$ cat config.mk
export PLATFORM = asap7
export DESIGN_NAME = multi_dataflow_ctrl_fsm_flat
export DESIGN_NICKNAME = d
export VERILOG_FILES = /design/src/rtl/multi_dataflow_ctrl_fsm_pkg.sv /design/src/rtl/multi_dataflow_ctrl_fsm_if.sv /design/src/rtl/multi_dataflow_ctrl_fsm_watchdog.sv /design/src/rtl/multi_dataflow_ctrl_fsm.sv /design/src/flat_wrapper.sv
export SDC_FILE = /design/constraint.sdc
export NUM_CORES = 1
export LEC_CHECK = 0
export ABC_CLOCK_PERIOD_IN_PS = 320
export BUFFER_PORTS_ARGS = -buffer_cell BUFx3_ASAP7_75t_R
export CORE_MARGIN = 1
export CORE_UTILIZATION = 48
export CORNER = BC
export CTS_CLUSTER_DIAMETER = 15
export DETAILED_ROUTE_END_ITERATION = 8
export GPL_ROUTABILITY_DRIVEN = 1
export PLACE_DENSITY_LB_ADDON = 0.08
export SLEW_MARGIN = 20
export SYNTH_ARGS = -nofsm -noshare
export SYNTH_HDL_FRONTEND = slang
export SYNTH_HIERARCHICAL = 1
export SYNTH_MINIMUM_KEEP_SIZE = 0
export SYNTH_SLANG_ARGS = --single-unit
$ cat constraint.sdc
# times in ps, capacitances in fF
create_clock -name clk_i -period 320 [get_ports clk_i]
set_input_delay 16 -clock clk_i [delete_from_list [all_inputs] [get_ports clk_i]]
set_output_delay 16 -clock clk_i [all_outputs]
set_load 10 [all_outputs]
$ cat src/rtl/multi_dataflow_ctrl_fsm_pkg.sv
// Shared types and sizing for the multi_dataflow control FSM.
// Engine ctrl/flags bundles live here so engine and controller agree.
package multi_dataflow_ctrl_fsm_pkg;

   localparam int unsigned CNT_LEN = 1024;
   localparam int unsigned CNT_W   = $clog2(CNT_LEN) + 2;
   localparam int unsigned N_COEFF = 4;
   localparam int unsigned COEFF_W = 32;
   localparam int unsigned TIMEOUT = 4096;
   localparam int unsigned CFG_W   = N_COEFF * COEFF_W;

   typedef enum logic [2:0] {
      IDLE,
      START,
      COMPUTE,
      FLUSH,
      FINISH
   } ctrl_fsm_state_t;

   typedef struct packed {
      logic                              start;
      logic                              clear;
      logic [N_COEFF-1:0][COEFF_W-1:0]   coeff;
   } ctrl_engine_t;

   typedef struct packed {
      logic              ready;
      logic              done;
      logic [CNT_W-1:0]  cnt_outStream0;
   } flags_engine_t;

   typedef struct packed {
      logic [CNT_W-1:0]                  len;
      logic [N_COEFF-1:0][COEFF_W-1:0]   coeff;
   } ctrl_fsm_cfg_t;

endpackage

$ cat src/rtl/multi_dataflow_ctrl_fsm_if.sv
// Control/flag bundle between register file, streamers, engine and FSM.
// The FSM is the slave; the surrounding HWPE logic is the master.
interface multi_dataflow_ctrl_fsm_if;
   import multi_dataflow_ctrl_fsm_pkg::*;

   logic              clear_i;
   logic              trigger_i;
   logic [CNT_W-1:0]  len_i;
   logic [CFG_W-1:0]  coeff_i;
   logic              in_ready_i;
   logic              out_ready_i;
   logic              out_done_i;
   logic              eng_ready_i;
   logic [CNT_W-1:0]  eng_cnt_i;
   logic              in_start_o;
   logic              out_start_o;
   logic              eng_start_o;
   logic              eng_clear_o;
   logic [CFG_W-1:0]  eng_coeff_o;
   logic              busy_o;
   logic              evt_done_o;
   logic              err_o;

   modport slave (
      input  clear_i, trigger_i, len_i, coeff_i,
      input  in_ready_i, out_ready_i, out_done_i,
      input  eng_ready_i, eng_cnt_i,
      output in_start_o, out_start_o, eng_start_o,
      output eng_clear_o, eng_coeff_o,
      output busy_o, evt_done_o, err_o
   );

   modport master (
      output clear_i, trigger_i, len_i, coeff_i,
      output in_ready_i, out_ready_i, out_done_i,
      output eng_ready_i, eng_cnt_i,
      input  in_start_o, out_start_o, eng_start_o,
      input  eng_clear_o, eng_coeff_o,
      input  busy_o, evt_done_o, err_o
   );

endinterface

$ cat src/rtl/multi_dataflow_ctrl_fsm_watchdog.sv
// Loadable down-counter: reloads on kick, expires after TIMEOUT
// consecutive enabled cycles without a reload.
module multi_dataflow_watchdog #(
   parameter int unsigned TIMEOUT = 4096
) (
   input  logic clk_i,
   input  logic rst_ni,
   input  logic clear_i,
   input  logic load_i,
   input  logic en_i,
   output logic expire_o
);

   localparam int unsigned W = $clog2(TIMEOUT) + 1;
   localparam logic [W-1:0] TOP = W'(TIMEOUT - 1);

   logic [W-1:0] cnt_q;

   // reload on clear/kick, otherwise count down while enabled
   always_ff @(posedge clk_i or negedge rst_ni) begin
      if (!rst_ni) begin
         cnt_q <= TOP;
      end else if (clear_i || load_i) begin
         cnt_q <= TOP;
      end else if (en_i && cnt_q != '0) begin
         cnt_q <= cnt_q - 1'b1;
      end
   end

   assign expire_o = en_i & ~load_i & (cnt_q == '0);

endmodule

$ cat src/rtl/multi_dataflow_ctrl_fsm.sv
// Job sequencer for the multi_dataflow engine: launch, track output
// count, wait for sink drain, then signal done (or error/abort).
module multi_dataflow_ctrl_fsm #(
   parameter int unsigned TIMEOUT = multi_dataflow_ctrl_fsm_pkg::TIMEOUT
) (
   input  logic                        clk_i,
   input  logic                        rst_ni,
   multi_dataflow_ctrl_fsm_if.slave    io
);
   import multi_dataflow_ctrl_fsm_pkg::*;

   ctrl_fsm_state_t  state_q;
   ctrl_fsm_cfg_t    cfg_q;
   logic             pending_q;
   logic             out_done_q;
   logic             err_q;
   logic             busy_q;
   logic             in_start_q;
   logic             out_start_q;
   logic             eng_start_q;
   logic             eng_clear_q;
   logic             evt_done_q;
   logic [CNT_W-1:0] cnt_q;

   logic             go;
   logic             all_rdy;
   logic             len_zero;
   logic             active;
   logic             kick;
   logic             expire;
   logic [CNT_W-1:0] len_nxt;

   assign go       = pending_q | io.trigger_i;
   assign len_nxt  = io.trigger_i ? io.len_i : cfg_q.len;
   assign len_zero = (len_nxt == '0);
   assign all_rdy  = io.in_ready_i & io.out_ready_i & io.eng_ready_i;
   assign active   = (state_q == COMPUTE) | (state_q == FLUSH);
   assign kick     = (io.eng_cnt_i != cnt_q);

   multi_dataflow_watchdog #(
      .TIMEOUT (TIMEOUT)
   ) i_wdog (
      .clk_i    (clk_i),
      .rst_ni   (rst_ni),
      .clear_i  (io.clear_i),
      .load_i   (~active | kick),
      .en_i     (active),
      .expire_o (expire)
   );

   // state register, config latch, sticky flags and registered outputs
   always_ff @(posedge clk_i or negedge rst_ni) begin
      if (!rst_ni) begin
         state_q     <= IDLE;
         cfg_q       <= '0;
         pending_q   <= 1'b0;
         out_done_q  <= 1'b0;
         err_q       <= 1'b0;
         busy_q      <= 1'b0;
         in_start_q  <= 1'b0;
         out_start_q <= 1'b0;
         eng_start_q <= 1'b0;
         eng_clear_q <= 1'b0;
         evt_done_q  <= 1'b0;
         cnt_q       <= '0;
      end else begin
         cnt_q       <= io.eng_cnt_i;
         in_start_q  <= 1'b0;
         out_start_q <= 1'b0;
         eng_start_q <= 1'b0;
         eng_clear_q <= 1'b0;
         evt_done_q  <= 1'b0;
         if (io.clear_i) begin
            state_q     <= IDLE;
            pending_q   <= 1'b0;
            out_done_q  <= 1'b0;
            err_q       <= 1'b0;
            busy_q      <= 1'b0;
            eng_clear_q <= 1'b0 | 1'b1;
         end else begin
            unique case (state_q)
               IDLE: begin
                  if (io.trigger_i) begin
                     cfg_q <= {io.len_i, io.coeff_i};
                  end
                  if (go && len_zero) begin
                     state_q     <= FINISH;
                     pending_q   <= 1'b0;
                     err_q       <= 1'b0;
                     busy_q      <= 1'b1;
                     evt_done_q  <= 1'b1;
                     eng_clear_q <= 1'b1;
                  end else if (go && all_rdy) begin
                     state_q     <= START;
                     pending_q   <= 1'b0;
                     err_q       <= 1'b0;
                     out_done_q  <= 1'b0;
                     busy_q      <= 1'b1;
                     in_start_q  <= 1'b1;
                     out_start_q <= 1'b1;
                     eng_start_q <= 1'b1;
                  end else begin
                     pending_q <= go;
                  end
               end
               START: begin
                  state_q <= COMPUTE;
               end
               COMPUTE: begin
                  if (io.out_done_i) begin
                     out_done_q <= 1'b1;
                  end
                  if (io.eng_cnt_i > cfg_q.len) begin
                     err_q <= 1'b1;
                  end
                  if (io.eng_cnt_i >= cfg_q.len) begin
                     state_q <= FLUSH;
                  end else if (expire) begin
                     state_q     <= FINISH;
                     err_q       <= 1'b1;
                     evt_done_q  <= 1'b1;
                     eng_clear_q <= 1'b1;
                  end
               end
               FLUSH: begin
                  if (io.out_done_i || out_done_q) begin
                     state_q     <= FINISH;
                     evt_done_q  <= 1'b1;
                     eng_clear_q <= 1'b1;
                  end else if (expire) begin
                     state_q     <= FINISH;
                     err_q       <= 1'b1;
                     evt_done_q  <= 1'b1;
                     eng_clear_q <= 1'b1;
                  end
               end
               FINISH: begin
                  state_q <= IDLE;
                  busy_q  <= 1'b0;
               end
               default: begin
                  state_q <= IDLE;
                  busy_q  <= 1'b0;
               end
            endcase
         end
      end
   end

   assign io.in_start_o  = in_start_q;
   assign io.out_start_o = out_start_q;
   assign io.eng_start_o = eng_start_q;
   assign io.eng_clear_o = eng_clear_q;
   assign io.eng_coeff_o = cfg_q.coeff;
   assign io.busy_o      = busy_q;
   assign io.evt_done_o  = evt_done_q;
   assign io.err_o       = err_q;

endmodule

$ cat src/flat_wrapper.sv
// flat-port wrapper written by rule: the top's interface ports become plain ports
module multi_dataflow_ctrl_fsm_flat import multi_dataflow_ctrl_fsm_pkg::*;
#(
   parameter int unsigned TIMEOUT = multi_dataflow_ctrl_fsm_pkg::TIMEOUT
)
  (clk_i, rst_ni, io_clear_i, io_trigger_i, io_len_i, io_coeff_i, io_in_ready_i, io_out_ready_i, io_out_done_i, io_eng_ready_i, io_eng_cnt_i, io_in_start_o, io_out_start_o, io_eng_start_o, io_eng_clear_o, io_eng_coeff_o, io_busy_o, io_evt_done_o, io_err_o);
  multi_dataflow_ctrl_fsm_if io_i ();
  input  logic clk_i;
  input  logic rst_ni;
  input wire logic [$bits(io_i.clear_i)-1:0] io_clear_i;
  input wire logic [$bits(io_i.trigger_i)-1:0] io_trigger_i;
  input wire logic [$bits(io_i.len_i)-1:0] io_len_i;
  input wire logic [$bits(io_i.coeff_i)-1:0] io_coeff_i;
  input wire logic [$bits(io_i.in_ready_i)-1:0] io_in_ready_i;
  input wire logic [$bits(io_i.out_ready_i)-1:0] io_out_ready_i;
  input wire logic [$bits(io_i.out_done_i)-1:0] io_out_done_i;
  input wire logic [$bits(io_i.eng_ready_i)-1:0] io_eng_ready_i;
  input wire logic [$bits(io_i.eng_cnt_i)-1:0] io_eng_cnt_i;
  output wire logic [$bits(io_i.in_start_o)-1:0] io_in_start_o;
  output wire logic [$bits(io_i.out_start_o)-1:0] io_out_start_o;
  output wire logic [$bits(io_i.eng_start_o)-1:0] io_eng_start_o;
  output wire logic [$bits(io_i.eng_clear_o)-1:0] io_eng_clear_o;
  output wire logic [$bits(io_i.eng_coeff_o)-1:0] io_eng_coeff_o;
  output wire logic [$bits(io_i.busy_o)-1:0] io_busy_o;
  output wire logic [$bits(io_i.evt_done_o)-1:0] io_evt_done_o;
  output wire logic [$bits(io_i.err_o)-1:0] io_err_o;
  assign io_i.clear_i = io_clear_i;
  assign io_i.trigger_i = io_trigger_i;
  assign io_i.len_i = io_len_i;
  assign io_i.coeff_i = io_coeff_i;
  assign io_i.in_ready_i = io_in_ready_i;
  assign io_i.out_ready_i = io_out_ready_i;
  assign io_i.out_done_i = io_out_done_i;
  assign io_i.eng_ready_i = io_eng_ready_i;
  assign io_i.eng_cnt_i = io_eng_cnt_i;
  assign io_in_start_o = io_i.in_start_o;
  assign io_out_start_o = io_i.out_start_o;
  assign io_eng_start_o = io_i.eng_start_o;
  assign io_eng_clear_o = io_i.eng_clear_o;
  assign io_eng_coeff_o = io_i.eng_coeff_o;
  assign io_busy_o = io_i.busy_o;
  assign io_evt_done_o = io_i.evt_done_o;
  assign io_err_o = io_i.err_o;
  multi_dataflow_ctrl_fsm #(.TIMEOUT(TIMEOUT)) u_core (.clk_i(clk_i), .rst_ni(rst_ni), .io(io_i));
endmodule
== Word level (Yosys, flattened, before mapping) ==
Index checks and enable logic that the tools add are counted.

* Add/sub/neg operators: 1
* Order comparisons: 2
* Equal/unequal tests: 11
* Mux-type cells: 42
* Bitwise operators: 10
* Reductions and logical operators: 18

{| class="wikitable"
|+ Operators with widths
! kind !! count
|-
| 2-to-1 mux 1 bit || 28
|-
| 2-to-1 mux 13 bit || 2
|-
| 2-to-1 mux 3 bit || 6
|-
| zero test 13 bit || 1
|-
| nonzero test 13 bit || 1
|-
| subtractor 13 x 1 -> 13 bit (second input constant) || 1
|-
| greater-or-equal comparator 12 bit || 1
|-
| greater-than comparator 12 bit || 1
|-
| zero test 12 bit || 1
|-
| 2-to-1 mux 12 bit || 1
|-
| != test 12 bit || 1
|-
| one-hot mux 3 bit (4 select lines) || 1
|-
| != test 3 bit (second input constant) || 3
|-
| AND reduction 4 bit || 2
|-
| equality test 3 x 2 -> 1 bit (second input constant) || 2
|-
| != test 3 x 2 -> 1 bit (second input constant) || 2
|-
| one-hot mux 1 bit (3 select lines) || 2
|-
| bitwise AND 1 bit || 4
|-
| != test 4 x 2 -> 1 bit (second input constant) || 1
|-
| one-hot mux 1 bit (2 select lines) || 2
|-
| nonzero test 2 bit || 2
|-
| nonzero test 4 bit || 1
|-
| equality test 3 x 1 -> 1 bit (second input constant) || 1
|-
| logical AND 1 bit || 3
|-
| 9 further kinds || 14
|}

* Bits in registers: 175
* Output and inout port bits: 135
* Logic and storage cells: 99

== Longest topological paths before layout ==
Gate-level depths: netlist of run 1.

* Depth after elaboration: 11
* Mapped depth: 14
* Depth with buffers taken out: 14

== Modules after synthesis ==
Netlist of run 1, hierarchy kept.

{| class="wikitable"
|+ By module, submodules not included
! module !! times used !! cells an instance !! area each (um^2) !! seq. area each (um^2)
|-
| multi_dataflow_ctrl_fsm || 1 || 857 || 117.442 || 61.411
|-
| multi_dataflow_watchdog || 1 || 80 || 11.708 || 4.928
|}

== Worst setup path after synthesis of run 1 ==
OpenSTA, ideal clock, no wires.

* Kind: reg2reg
* From: reg u_core.state_q[1]
* To: reg u_core.err_q (netlist: u_core/io.err_o)
* Data arrival time: 317.0 ps
* Data required time: 311.6 ps
* Slack: -5.4 ps
* Stages on the path, launching flop included: 15
* Clock period less this slack: 325.4 ps
* Cell sequence: DFFASRHQNx1 > INVx2 > AND2x2 > INVx1 > AO21x1 > OR5x1 > OR5x1 > INVx1 > AND4x2 > INVx1 > OR3x4 > OA211x2 > AO21x1 > AOI21x1 > AOI221x1

* Longest elaborated chain between the ends: 11
* Elaborated cells on any way between the ends: 18

{| class="wikitable"
|+ Ends and longest elaborated chain
! what !! line !! text
|-
| start, declared || multi_dataflow_ctrl_fsm.sv:12 || <nowiki>ctrl_fsm_state_t state_q;</nowiki>
|-
| start signal, assigned || multi_dataflow_ctrl_fsm.sv:54 || <nowiki>state_q <= IDLE;</nowiki>
|-
| start signal, assigned || multi_dataflow_ctrl_fsm.sv:74 || <nowiki>state_q <= IDLE;</nowiki>
|-
| start signal, assigned || multi_dataflow_ctrl_fsm.sv:87 || <nowiki>state_q <= FINISH;</nowiki>
|-
| equality test 3 x 2 -> 1 bit || multi_dataflow_ctrl_fsm.sv:37 || <nowiki>assign active = (state_q == COMPUTE) | (state_q == FLUSH);</nowiki>
|-
| OR 1 bit (*) || multi_dataflow_ctrl_fsm.sv:37 ||
|-
| via u_core.active || multi_dataflow_ctrl_fsm.sv:28 || <nowiki>logic active;</nowiki>
|-
| NOT 1 bit || multi_dataflow_ctrl_fsm.sv:46 || <nowiki>.load_i (~active | kick),</nowiki>
|-
| OR 1 bit || multi_dataflow_ctrl_fsm.sv:46 ||
|-
| NOT 1 bit || multi_dataflow_ctrl_fsm_watchdog.sv:30 || <nowiki>assign expire_o = en_i & ~load_i & (cnt_q == '0);</nowiki>
|-
| bitwise AND 1 bit (*) (2 in a row) || multi_dataflow_ctrl_fsm_watchdog.sv:30 ||
|-
| via u_core.expire || multi_dataflow_ctrl_fsm.sv:30 || <nowiki>logic expire;</nowiki>
|-
| 2-to-1 mux 1 bit || multi_dataflow_ctrl_fsm.sv:118 || <nowiki>end else if (expire) begin</nowiki>
|-
| 2-to-1 mux 1 bit || multi_dataflow_ctrl_fsm.sv:116 || <nowiki>if (io.eng_cnt_i >= cfg_q.len) begin</nowiki>
|-
| one-hot mux 1 bit (3 select lines) || multi_dataflow_ctrl_fsm.sv:81 || <nowiki>unique case (state_q)</nowiki>
|-
| 2-to-1 mux 1 bit || multi_dataflow_ctrl_fsm.sv:73 || <nowiki>if (io.clear_i) begin</nowiki>
|-
| end signal, assigned || multi_dataflow_ctrl_fsm.sv:77 || <nowiki>err_q <= 1'b0;</nowiki>
|-
| end signal, assigned || multi_dataflow_ctrl_fsm.sv:114 || <nowiki>err_q <= 1'b1;</nowiki>
|-
| end signal, assigned || multi_dataflow_ctrl_fsm.sv:120 || <nowiki>err_q <= 1'b1;</nowiki>
|-
| end, declared || multi_dataflow_ctrl_fsm.sv:16 || <nowiki>logic err_q;</nowiki>
|}

The timed path passes the listed nets; every way through them passes the cells marked *.
A chain may end at the register's enable or synchronous reset.

== Worst setup path after layout of run 1 ==
Same ends and word-level chain as after synthesis.

==> results_dict.tcl, run 1 <==
set metrics [dict create \
    status "completed" \
    worst_slew_pin_slew_ps 200 \
    yosys_warnings 34 \
    clock_path_buffers 2 \
    globalRoutem4Util_pct 5.08 \
    cts_root_buffer "BUFx4" \
    crit_path_start_kind "flop" \
    rsz0062_at_grt "false" \
    p_leak_uw 0.105 \
    postCtsSetupBuffers 0 \
    crit_required_ps 375 \
    antennaDiodeCount 0 \
    reg2reg_depth 14 \
    drc 0 \
    dieArea_um2 339 \
    crit_fanout 7 \
    r2r-end "u_core/io.err_o" \
    r2r-start "u_core/state_q[1]" \
    setup_violations 0 \
    grt_max_degree 71 \
    m2_usage_pct 24.7 \
    setup_tns_ps 0 \
    io_pins 295 \
    hp-start "io_coeff_i[69]" \
    final_max_slew_viol_count 0 \
    skew_ps 4.97 \
    syn_area_um2 129 \
    ys_ff_latch 175 \
    row_count 60 \
    fin_crit_ps 308 \
    fmax_mhz 3240 \
    maxSlewHeadroom_pct 37.4 \
    core_um2 265 \
    portBuffers 294 \
    ant_nets 0 \
    worst_ep_arrival_time_ps 363 \
    area_delta_synth_final_pct 53.3 \
    hold_path_depth 5 \
    holdPathEnd "u_core/io.eng_coeff_o[69]" \
    drive_gt1_share_pct 58.3 \
    clk_latency_ps 63 \
    use_m3_pct 20.9 \
    die_y_um 18.4 \
    gp_congestion 0.565 \
    cts_tree "built" \
    nNetsFinal 1920 \
    grt_pass1_vias 9721 \
    first_pass_iters 4 \
    routedWlPerCell_um 1.78 \
    start_util_pct 48.7 \
    holdWs_ps 1.99 \
    min_period_over_period_pct 96.4 \
    grt-ovfl-total 0 \
    hold_path_class "in2reg" \
    placed_area_um2 156 \
    final_util_pct 74.7 \
    grtUsageTotal_pct 11.0 \
    dr.first_iter.drc_count 237 \
    async_flop_share_pct 100 \
    critical_path_class "reg2reg" \
    final_area_um2 198 \
    clk_pin_slew_ps 15 \
    r2r_slack_ps 12 \
    grt-busiest-layer "M2" \
    p_per_area_nw_per_um2 13200 \
    syn_avg_cell_area_um2 0.138 \
    cts.sinks 175 \
    hold_viol 0 \
    grt_pass1_wl_um 4830 \
    vias 11100 \
    synth_cell_types 43 \
    synth_ff_type "DFFASRHQNx1" \
    wirelength_um 3370 \
    ys_seq_area_share_pct 51.4 \
    drv_cap 0 \
    cp-end-kind "flop" \
    peakVddDrop_uv 6210 \
    die_width_um 18.4 \
    cts_buffers 17 \
    htreeDepth 4 \
    vias_per_cell 5.84 \
    synthCells 937 \
    hpwl_um 2110 \
]
[repair_timing]
action                    CTS  global route
resized for setup           0             0
hold endpoints to repair  223           104
hold buffers              284           201
[how the worst max path moves through the flow]
stage	startpoint	to	slack (ps)	cells past startpoint
2_1_floorplan	u_core/state_q[1]	u_core/io.err_o	2	14
3_3_place_gp	u_core/state_q[1]	u_core/io.err_o	18	14
3_5_place_dp	u_core/state_q[1]	u_core/io.err_o	17	14
4_1_cts	u_core/state_q[1]	u_core/io.err_o	14	14
5_1_grt	u_core/state_q[1]	u_core/io.err_o	3	14
6_report	u_core/state_q[1]	u_core/io.err_o	12	14
[synth_stat cells (2+ instances only)]
master	n	share of area, %
INVx2	2	0.090
AOI221x1	2	0.32
XOR2x1	2	0.27
OR2x2	10	0.68
OAI21x1	8	0.72
AND4x2	6	0.54
OR5x1	2	0.18
OA22x2	2	0.23
OA21x2	7	0.55
AND2x2	136	9.2
BUFx3	10	0.68
DFFASRHQNx1	175	51
NAND2x1	13	0.88
AO211x2	3	0.54
OR3x4	3	0.30
AOI211x1	2	0.27
AND5x1	4	0.36
AO21x1	149	10
INVx1	150	5.1
OR4x1	2	0.16
AOI21x1	4	0.36
AO22x1	3	0.30
AO221x1	2	0.23
NOR2x1	16	1.1
BUFx2	153	8.6
OR3x1	10	0.68
XNOR2x2	10	1.2
TIEHIx1	2	0.068
XOR2x2	10	1.2
AND4x1	11	0.87
AND3x1	10	0.68
OR4x2	2	0.18
AND5x2	2	0.45
OA211x2	5	0.45
[kinds of logic (layout without fill, tap and decap cells)]
family | after synthesis | after routing | synth area share, %
and+or+nand+nor | 230 | 230 | 16.6
xor gates and xnor gates | 22 | 22 | 2.75
adders and majority gates | 1 | 1 | 0.102
AOI/OAI and AO/OA | 190 | 190 | 14.5
buffers and inverters | 317 | 980 | 14.7
DFF | 175 | 175 | 51.4
other | 2 | 175 | 0.0677
[layout by cell type, fill, tap and decap left out, types with 2 or more instances in the layout]
cell type,count
AND5x1,4
BUFx4,2
XOR2x1,2
BUFx3,303
AO22x1,3
AND4x1,11
OR5x1,2
INVx2,4
AOI211x1,2
BUFx6f,6
INVx1,148
NAND2x1,13
AOI21x1,4
DFFASRHQNx1,175
OA22x2,2
OR2x2,10
OA21x2,7
AND4x2,6
INVx5,5
OR4x2,3
AND2x2,135
OA211x2,5
AOI221x1,2
TIEHIx1,175
CKINVDCx6p67,4
BUFx10,16
XOR2x2,10
CKINVDCx8,2
AO21x1,149
AND5x2,2
AO211x2,3
AND3x1,9
NOR2x1,16
OAI21x1,8
OR3x4,3
BUFx2,486
OR3x1,10
AO221x1,2
XNOR2x2,10
CKINVDCx5p33,2
[cell type report]
type	count	area, µm²
Multi-Input combinational cell	443	44.0
Clock inverter	13	3.19
Clock buffer	19	3.67
Fill cell	1241	67.1
Timing Repair Buffer	795	62.8
Tap cell	120	3.50
Sequential cell	175	66.3
Tie cell	175	7.65
Inverter	153	6.78
[power breakdown]
| part | leakage, µW | total [µW] | switching, µW | internal (µW) |
|---|---|---|---|---|
| sequential | 0.0202 | 839 | 47.5 | 791 |
| combinational | 0.0800 | 1030 | 610 | 421 |
| clock | 0.00481 | 736 | 376 | 360 |
| total | 0.105 | 2610 | 1030 | 1570 |
[through the flow]
| stage | setup WS [ps] | power, µW | instances |
|---|---|---|---|
| CTS | 13.5 | 2550 | 1692 |
| floorplan | 2.46 | 1570 | 1110 |
| finish | 11.7 | 2610 | 1893 |
| global route | 2.83 | 2670 | 1893 |
| global placement | 18.4 | 1740 | 1376 |
| detailed placement | 16.6 | 1740 | 1376 |
[sequential cells by signal (all words and copies together), names as in the netlist]
register               cells
u_core/pending_q           1
u_core/io.busy_o           1
u_core/state_q             3
u_core/cnt_q              12
u_core/io.eng_coeff_o    128
u_core/io.eng_start_o      1
u_core/io.evt_done_o       1
u_core/cfg_q              12
u_core/io.err_o            1
u_core/i_wdog/cnt_q       13
u_core/out_done_q          1
u_core/io.eng_clear_o      1
[worst max-delay path, stage by stage (launching register included)]
cell	delay, ps
DFFASRHQNx1	47
INVx2	10
AND2x4	19
INVx2	5
AO21x1	15
OR5x1	26
OR5x1	36
INVx1	9
AND4x2	27
INVx2	7
OR3x4	32
OA211x2	22
AO21x1	21
AOI21x1	12
AOI221x1	10
[routing by layer]
metal / vias up / share of wire [%] / wire length [µm]
M5: 2 / 4.3 / 146
M2: 5791 / 35 / 1160
M7: - / 0 / 0
M6: 0 / 0 / 0
M4: 148 / 13 / 431
M1: 4279 / - / -
M3: 837 / 48 / 1630
(Power assumes the default switching activity.)
==> inputs of run 2 (changes only) <==
--- a/config.mk
+++ b/config.mk
@@ -13,10 +13,8 @@
 export CTS_CLUSTER_DIAMETER = 15
 export DETAILED_ROUTE_END_ITERATION = 8
 export GPL_ROUTABILITY_DRIVEN = 1
-export PLACE_DENSITY_LB_ADDON = 0.08
+export PLACE_DENSITY = 0.75
 export SLEW_MARGIN = 20
 export SYNTH_ARGS = -nofsm -noshare
 export SYNTH_HDL_FRONTEND = slang
-export SYNTH_HIERARCHICAL = 1
-export SYNTH_MINIMUM_KEEP_SIZE = 0
 export SYNTH_SLANG_ARGS = --single-unit
==> results_dict.tcl, run 2 <==
set metrics [dict create \
    status "completed" \
    area_delta_synth_final_pct 61.3 \
    synth_cell_types 36 \
    clock_path_buffers 2 \
    yosysMostFrequentCell "DFFASRHQNx1" \
    htreeDepth 4 \
    yosys_warnings 1 \
    max_stage_delay_ps 62 \
    wirelength_um 4250 \
    vias 12300 \
    p_leak_uw 0.108 \
    routedWlPerCell_um 2.13 \
    clk_pin_slew_ps 15 \
    cts_buffers 17 \
    crit_required_ps 379 \
    fill_cells 871 \
    portBuffers 294 \
    vias_per_cell 6.18 \
    peakVddDrop_uv 11400 \
    m2_length_um 1190 \
    drc 0 \
    io_pins 295 \
    multi_input_area_um2 42.4 \
    globalRoutem4Util_pct 3.93 \
    hold_path_class "in2reg" \
    start_util_pct 49.2 \
    setup_violations 0 \
    cts_root_buffer "BUFx4" \
    worst_slew_pin_slew_ps 169 \
    die_width_um 18.3 \
    antennaDiodeCount 0 \
    cp_num_buf_inv 3 \
    hpwl_um 2110 \
    worst_ep_arrival_time_ps 351 \
    grt-ovfl-total 0 \
    row_count 59 \
    syn_area_um2 127 \
    setup_tns_ps 0 \
    crit_slowest_cell "DFFASRHQNx1" \
    grt-busiest-layer "M3" \
    final_max_slew_viol_count 0 \
    fin_crit_ps 291 \
    crit_fanout 73 \
    die_y_um 18.3 \
    ys_ff_latch 175 \
    clk_latency_ps 64 \
    mostFrequentLayoutCells "BUFx2 (612), BUFx3 (296), DFFASRHQNx1 (175), TIEHIx1 (175), INVx1 (144)" \
    m2_usage_pct 23.2 \
    cts_resized 0 \
    crit_family "simple AND/OR/NAND/NOR gates" \
    ys_seq_area_share_pct 52.3 \
    syn_avg_cell_area_um2 0.138 \
    wl_m3_um 2290 \
    yosysTopAreaCellShare_pct 52.3 \
    cp-end-kind "flop" \
    final_common_cell "BUFx2" \
    maxSlewHeadroom_pct 47.3 \
    critical_path_class "reg2reg" \
    yosys-top-cells-area "DFFASRHQNx1 (52%), AO21x1 (9.9%), AND2x2 (9.4%)" \
    grtUsageTotal_pct 11.5 \
    cp_cell_sequence "INVx1, OR3x1, OR3x2, BUFx6f, AND2x2, AO21x1, BUFx2" \
    first_pass_iters 4 \
    grt_max_degree 76 \
    grt_pass1_vias 9835 \
    cts_tree "built" \
    hold_viol 0 \
    holdWs_ps 1.92 \
    gp_congestion 0.573 \
    wl_m4_um 501 \
    skew_ps 5.13 \
    crit_path_start_kind "flop" \
    use_m3_pct 23.7 \
    core_um2 258 \
    fmax_mhz 3430 \
    layout.area.seq_um2 66.3 \
    drv_cap 0 \
    p_per_area_nw_per_um2 18700 \
    final_util_pct 79.3 \
    synth_commonest_cells "DFFASRHQNx1 (175), BUFx2 (163), INVx1 (144)" \
    nNetsFinal 2023 \
    dr.first_iter.drc_count 281 \
    rsz0062_at_grt "false" \
    min_period_over_period_pct 91.0 \
    grt_pass1_wl_um 4960 \
    drive_gt1_share_pct 60.7 \
    yosysTopAreaCell "DFFASRHQNx1" \
    dieArea_um2 333 \
    largest_reg_flops 128 \
    async_flop_share_pct 100 \
    ant_nets 0 \
    synth_ff_type "DFFASRHQNx1" \
    synthCells 917 \
    cts.sinks 175 \
]
==> run 2: path summary, 6_finish.rpt <==
check	from	to	slack, ps	cells past startpoint
max	u_core.state_q[1]	u_core.io.eng_coeff_o[86]	29	7
min	io_coeff_i[89]	u_core.io.eng_coeff_o[89]	2	5
max reg2reg	u_core.state_q[1]	u_core.io.eng_coeff_o[86]	29	7
min reg2reg	u_core.i_wdog.cnt_q[10]	u_core.i_wdog.cnt_q[10]	41	1
max in group asynchronous	rst_ni	u_core.io.eng_coeff_o[11]	212	5
min in group asynchronous	rst_ni	u_core.cfg_q[135]	4	4
==> run 2: area by class of cell <==
cell class / instances / area share (%)
multi-input combinational: 433 / 20.7
tie: 175 / 3.74
timing repair buffer: 917 / 35.1
sequential: 175 / 32.4
inverter: 144 / 3.08
tap: 118 / 1.68
clock buffer: 18 / 1.73
clock inverter: 14 / 1.62
==> run 2: metrics by stage <==
| step | power [µW] | worst slack [ps] | std cells | instance area [µm²] |
|---|---|---|---|---|
| after floorplan | 2460 | 86.3 | 1091 | 135 |
| after global placement | 2700 | 70.1 | 1350 | 153 |
| after detailed placement | 2710 | 66.4 | 1350 | 153 |
| after CTS | 3600 | 55.9 | 1661 | 180 |
| after global routing | 3900 | 22.2 | 1994 | 205 |
| final | 3830 | 28.8 | 1994 | 205 |
==> run 2: logic make-up (layout without fill, tap and decap cells) <==
| group | count (synthesis) | after routing | share of synthesized area (%) |
|---|---|---|---|
| and+or+nand+nor | 232 | 232 | 16.6 |
| adders and majority gates | 1 | 1 | 0.103 |
| xor gates and xnor gates | 26 | 26 | 3.42 |
| buffers and inverters | 308 | 1093 | 14.4 |
| AOI/OAI and AO/OA | 174 | 174 | 13.1 |
| other | 1 | 175 | 0.0345 |
| DFF | 175 | 175 | 52.3 |
==> run 2: power breakdown <==
part / internal, µW / switching [µW] / total (µW)
clock network: 351 / 386 / 737
registers: 965 / 97.8 / 1060
logic: 885 / 1150 / 2030
total: 2200 / 1630 / 3830
==> run 2: repair_timing <==
action                    in CTS  in global routing
hold buffers                 279                333
setup buffers                  0                  0
hold endpoints to repair     220                217
==> run 2: routing by layer <==
layer,up-vias,share of wire [%]
M2,6429,28
M7,-,0.19
M1,4429,-
M6,4,0.024
M4,248,12
M5,4,6.2
M3,1199,54
==> run 2: worst min-delay path, stage by stage <==
cell and delay, ps:
BUFx2 11, BUFx3 12, BUFx2 12, AO21x1 15
BUFx2 13
==> inputs of run 3 (changes only) <==
--- a/config.mk
+++ b/config.mk
@@ -5,15 +5,16 @@
 export SDC_FILE = /design/constraint.sdc
 export NUM_CORES = 1
 export LEC_CHECK = 0
+export ABC_AREA = 1
 export ABC_CLOCK_PERIOD_IN_PS = 320
 export BUFFER_PORTS_ARGS = -buffer_cell BUFx3_ASAP7_75t_R
 export CORE_MARGIN = 1
-export CORE_UTILIZATION = 48
+export CORE_UTILIZATION = 49
 export CORNER = BC
 export CTS_CLUSTER_DIAMETER = 15
 export DETAILED_ROUTE_END_ITERATION = 8
 export GPL_ROUTABILITY_DRIVEN = 1
-export PLACE_DENSITY = 0.75
+export PLACE_DENSITY = 0.76
 export SLEW_MARGIN = 20
 export SYNTH_ARGS = -nofsm -noshare
 export SYNTH_HDL_FRONTEND = slang
==> results_dict.tcl, run 3 <==
set metrics [dict create \
    status "completed" \
    final_common_cell "BUFx2" \
    wirelength_um 4180 \
    syn_area_um2 138 \
    hold_viol 0 \
    dr.first_iter.drc_count 297 \
    crit_path_start_kind "flop" \
    yosysTopAreaCellShare_pct 48.0 \
    worst_ep_arrival_time_ps 321 \
    gp_congestion 0.567 \
    hold_path_class "in2reg" \
    clock_path_buffers 2 \
    nNetsFinal 2152 \
    skew_ps 4.20 \
    grt_pass1_wl_um 5170 \
    syn_avg_cell_area_um2 0.133 \
    portBuffers 294 \
    hpwl_um 2190 \
    ys_ff_latch 175 \
    drive_gt1_share_pct 51.3 \
    core_um2 276 \
    wl_m3_um 2260 \
    postCtsSetupBuffers 0 \
    peakVddDrop_uv 9360 \
    area_delta_synth_final_pct 55.0 \
    holdWs_ps 2.92 \
    m2_length_um 1180 \
    yosys_warnings 1 \
    routedWlPerCell_um 1.97 \
    clk_latency_ps 64 \
    yosysTopAreaCell "DFFASRHQNx1" \
    cts_root_buffer "BUFx4" \
    htreeDepth 4 \
    maxSlewHeadroom_pct 56.6 \
    fin_crit_ps 261 \
    yosys-top-cells-area "DFFASRHQNx1 (48%), NOR2x1 (12%), AO21x1 (9.3%)" \
    grt_pass1_vias 10700 \
    synth_ff_type "DFFASRHQNx1" \
    grt-ovfl-total 0 \
    ys_seq_area_share_pct 48.0 \
    clk_pin_slew_ps 14 \
    drc 0 \
    yosysMostFrequentCell "NOR2x1" \
    fill_cells 972 \
    final_area_um2 214 \
    setup_violations 0 \
    critical_path_class "reg2reg" \
    synth_commonest_cells "NOR2x1 (190), DFFASRHQNx1 (175), INVx1 (165)" \
    placed_area_um2 164 \
    largest_reg_flops 128 \
    die_y_um 18.8 \
    p_leak_uw 0.109 \
    ant_nets 0 \
    worst_slew_pin_slew_ps 139 \
    dieArea_um2 353 \
    synthCells 1036 \
    rsz0062_at_grt "false" \
    mostFrequentLayoutCells "BUFx2 (625), BUFx3 (303), NOR2x1 (190)" \
    antennaDiodeCount 0 \
    crit_fanout 45 \
    drv_cap 0 \
    vias_per_cell 6.04 \
    cp-end-kind "flop" \
    cts.sinks 175 \
    async_flop_share_pct 100 \
    start_util_pct 50.1 \
    fmax_mhz 3830 \
    grtUsageTotal_pct 11.6 \
    grt_max_degree 73 \
    synth_cell_types 36 \
    setup_tns_ps 0 \
    cts_buffers 17 \
    die_width_um 18.8 \
    io_pins 295 \
    wl_m4_um 546 \
    min_period_over_period_pct 81.5 \
    vias 12800 \
    p_per_area_nw_per_um2 22300 \
    crit_required_ps 380 \
    cts_tree "built" \
    row_count 61 \
    final_max_slew_viol_count 0 \
    first_pass_iters 6 \
    cts_resized 0 \
]
[run 3: cell families (layout without fill, tap and decap cells)]
logic type	after synthesis	count (layout)	share of synthesized area (%)
buffers and inverters	343	1137	15.4
AND/OR/NAND/NOR	298	298	20.3
AO/OA/AOI/OAI	195	195	13.5
flip-flops	175	175	48.0
XOR/XNOR	24	24	2.79
other	1	175	0.0316
[run 3: area by class of cell]
class | instances | area, µm² | share of cell area [%]
clock buffer | 24 | 4.56 | 2.13
clock inverter | 7 | 0.598 | 0.279
inverter | 170 | 7.54 | 3.52
multi-input combinational | 517 | 50.7 | 23.7
sequential | 175 | 66.3 | 31.0
tap | 122 | 3.56 | 1.66
tie | 175 | 7.65 | 3.57
timing repair buffer | 936 | 73.3 | 34.2
[run 3: path summary, 6_finish.rpt]
kind | depth (start not counted) | start | slack, ps | to
min in group asynchronous | 4 | rst_ni | 10 | u_core.io.eng_coeff_o[23]
max in group asynchronous | 5 | rst_ni | 226 | u_core.io.eng_coeff_o[45]
worst max-delay path | 6 | u_core.state_q[2] | 59 | u_core.io.eng_coeff_o[103]
worst max register to register | 6 | u_core.state_q[2] | 59 | u_core.io.eng_coeff_o[103]
worst min register to register | 1 | u_core.i_wdog.cnt_q[2] | 39 | u_core.i_wdog.cnt_q[2]
worst min-delay path | 5 | io_clear_i | 3 | u_core.state_q[1]
[run 3: critical path, cell delays in order (launching register included)]
cell         delay (ps)
DFFASRHQNx1          59
AND3x1               37
AND3x4               55
BUFx6f               36
NOR2x1               14
AO21x1               18
BUFx2                14
[run 3: what timing repair did]
action | 4_1_cts | 5_1_grt
hold buffers | 303 | 320
hold endpoints to repair | 225 | 226
setup endpoints to repair | 0 | 0
[run 3: power breakdown]
group          switching (µW)  total (µW)  internal [µW]
sequential                265        1390           1120
combinational            1560        2660           1100
clock                     324         730            406
total                    2150        4770           2630
[run 3: per-layer routing]
metal | track usage, % | up-vias
M3 | 24.1 | 1154
M7 | 0 | -
M4 | 5.37 | 226
M5 | 4.67 | 4
M2 | 22.9 | 6718
M6 | 0 | 0
M1 | - | 4747
[run 3: per-stage QoR]
stage	utilization (%)	total power, µW	cells	setup slack (ps)
CTS	69.3	4510	1806	72.5
detailed placement	59.4	3550	1472	87.6
global route	77.7	4870	2126	54.0
finish	77.7	4770	2126	59.1
floorplan	-	3260	1210	115
global placement	59.4	3540	1472	91.1
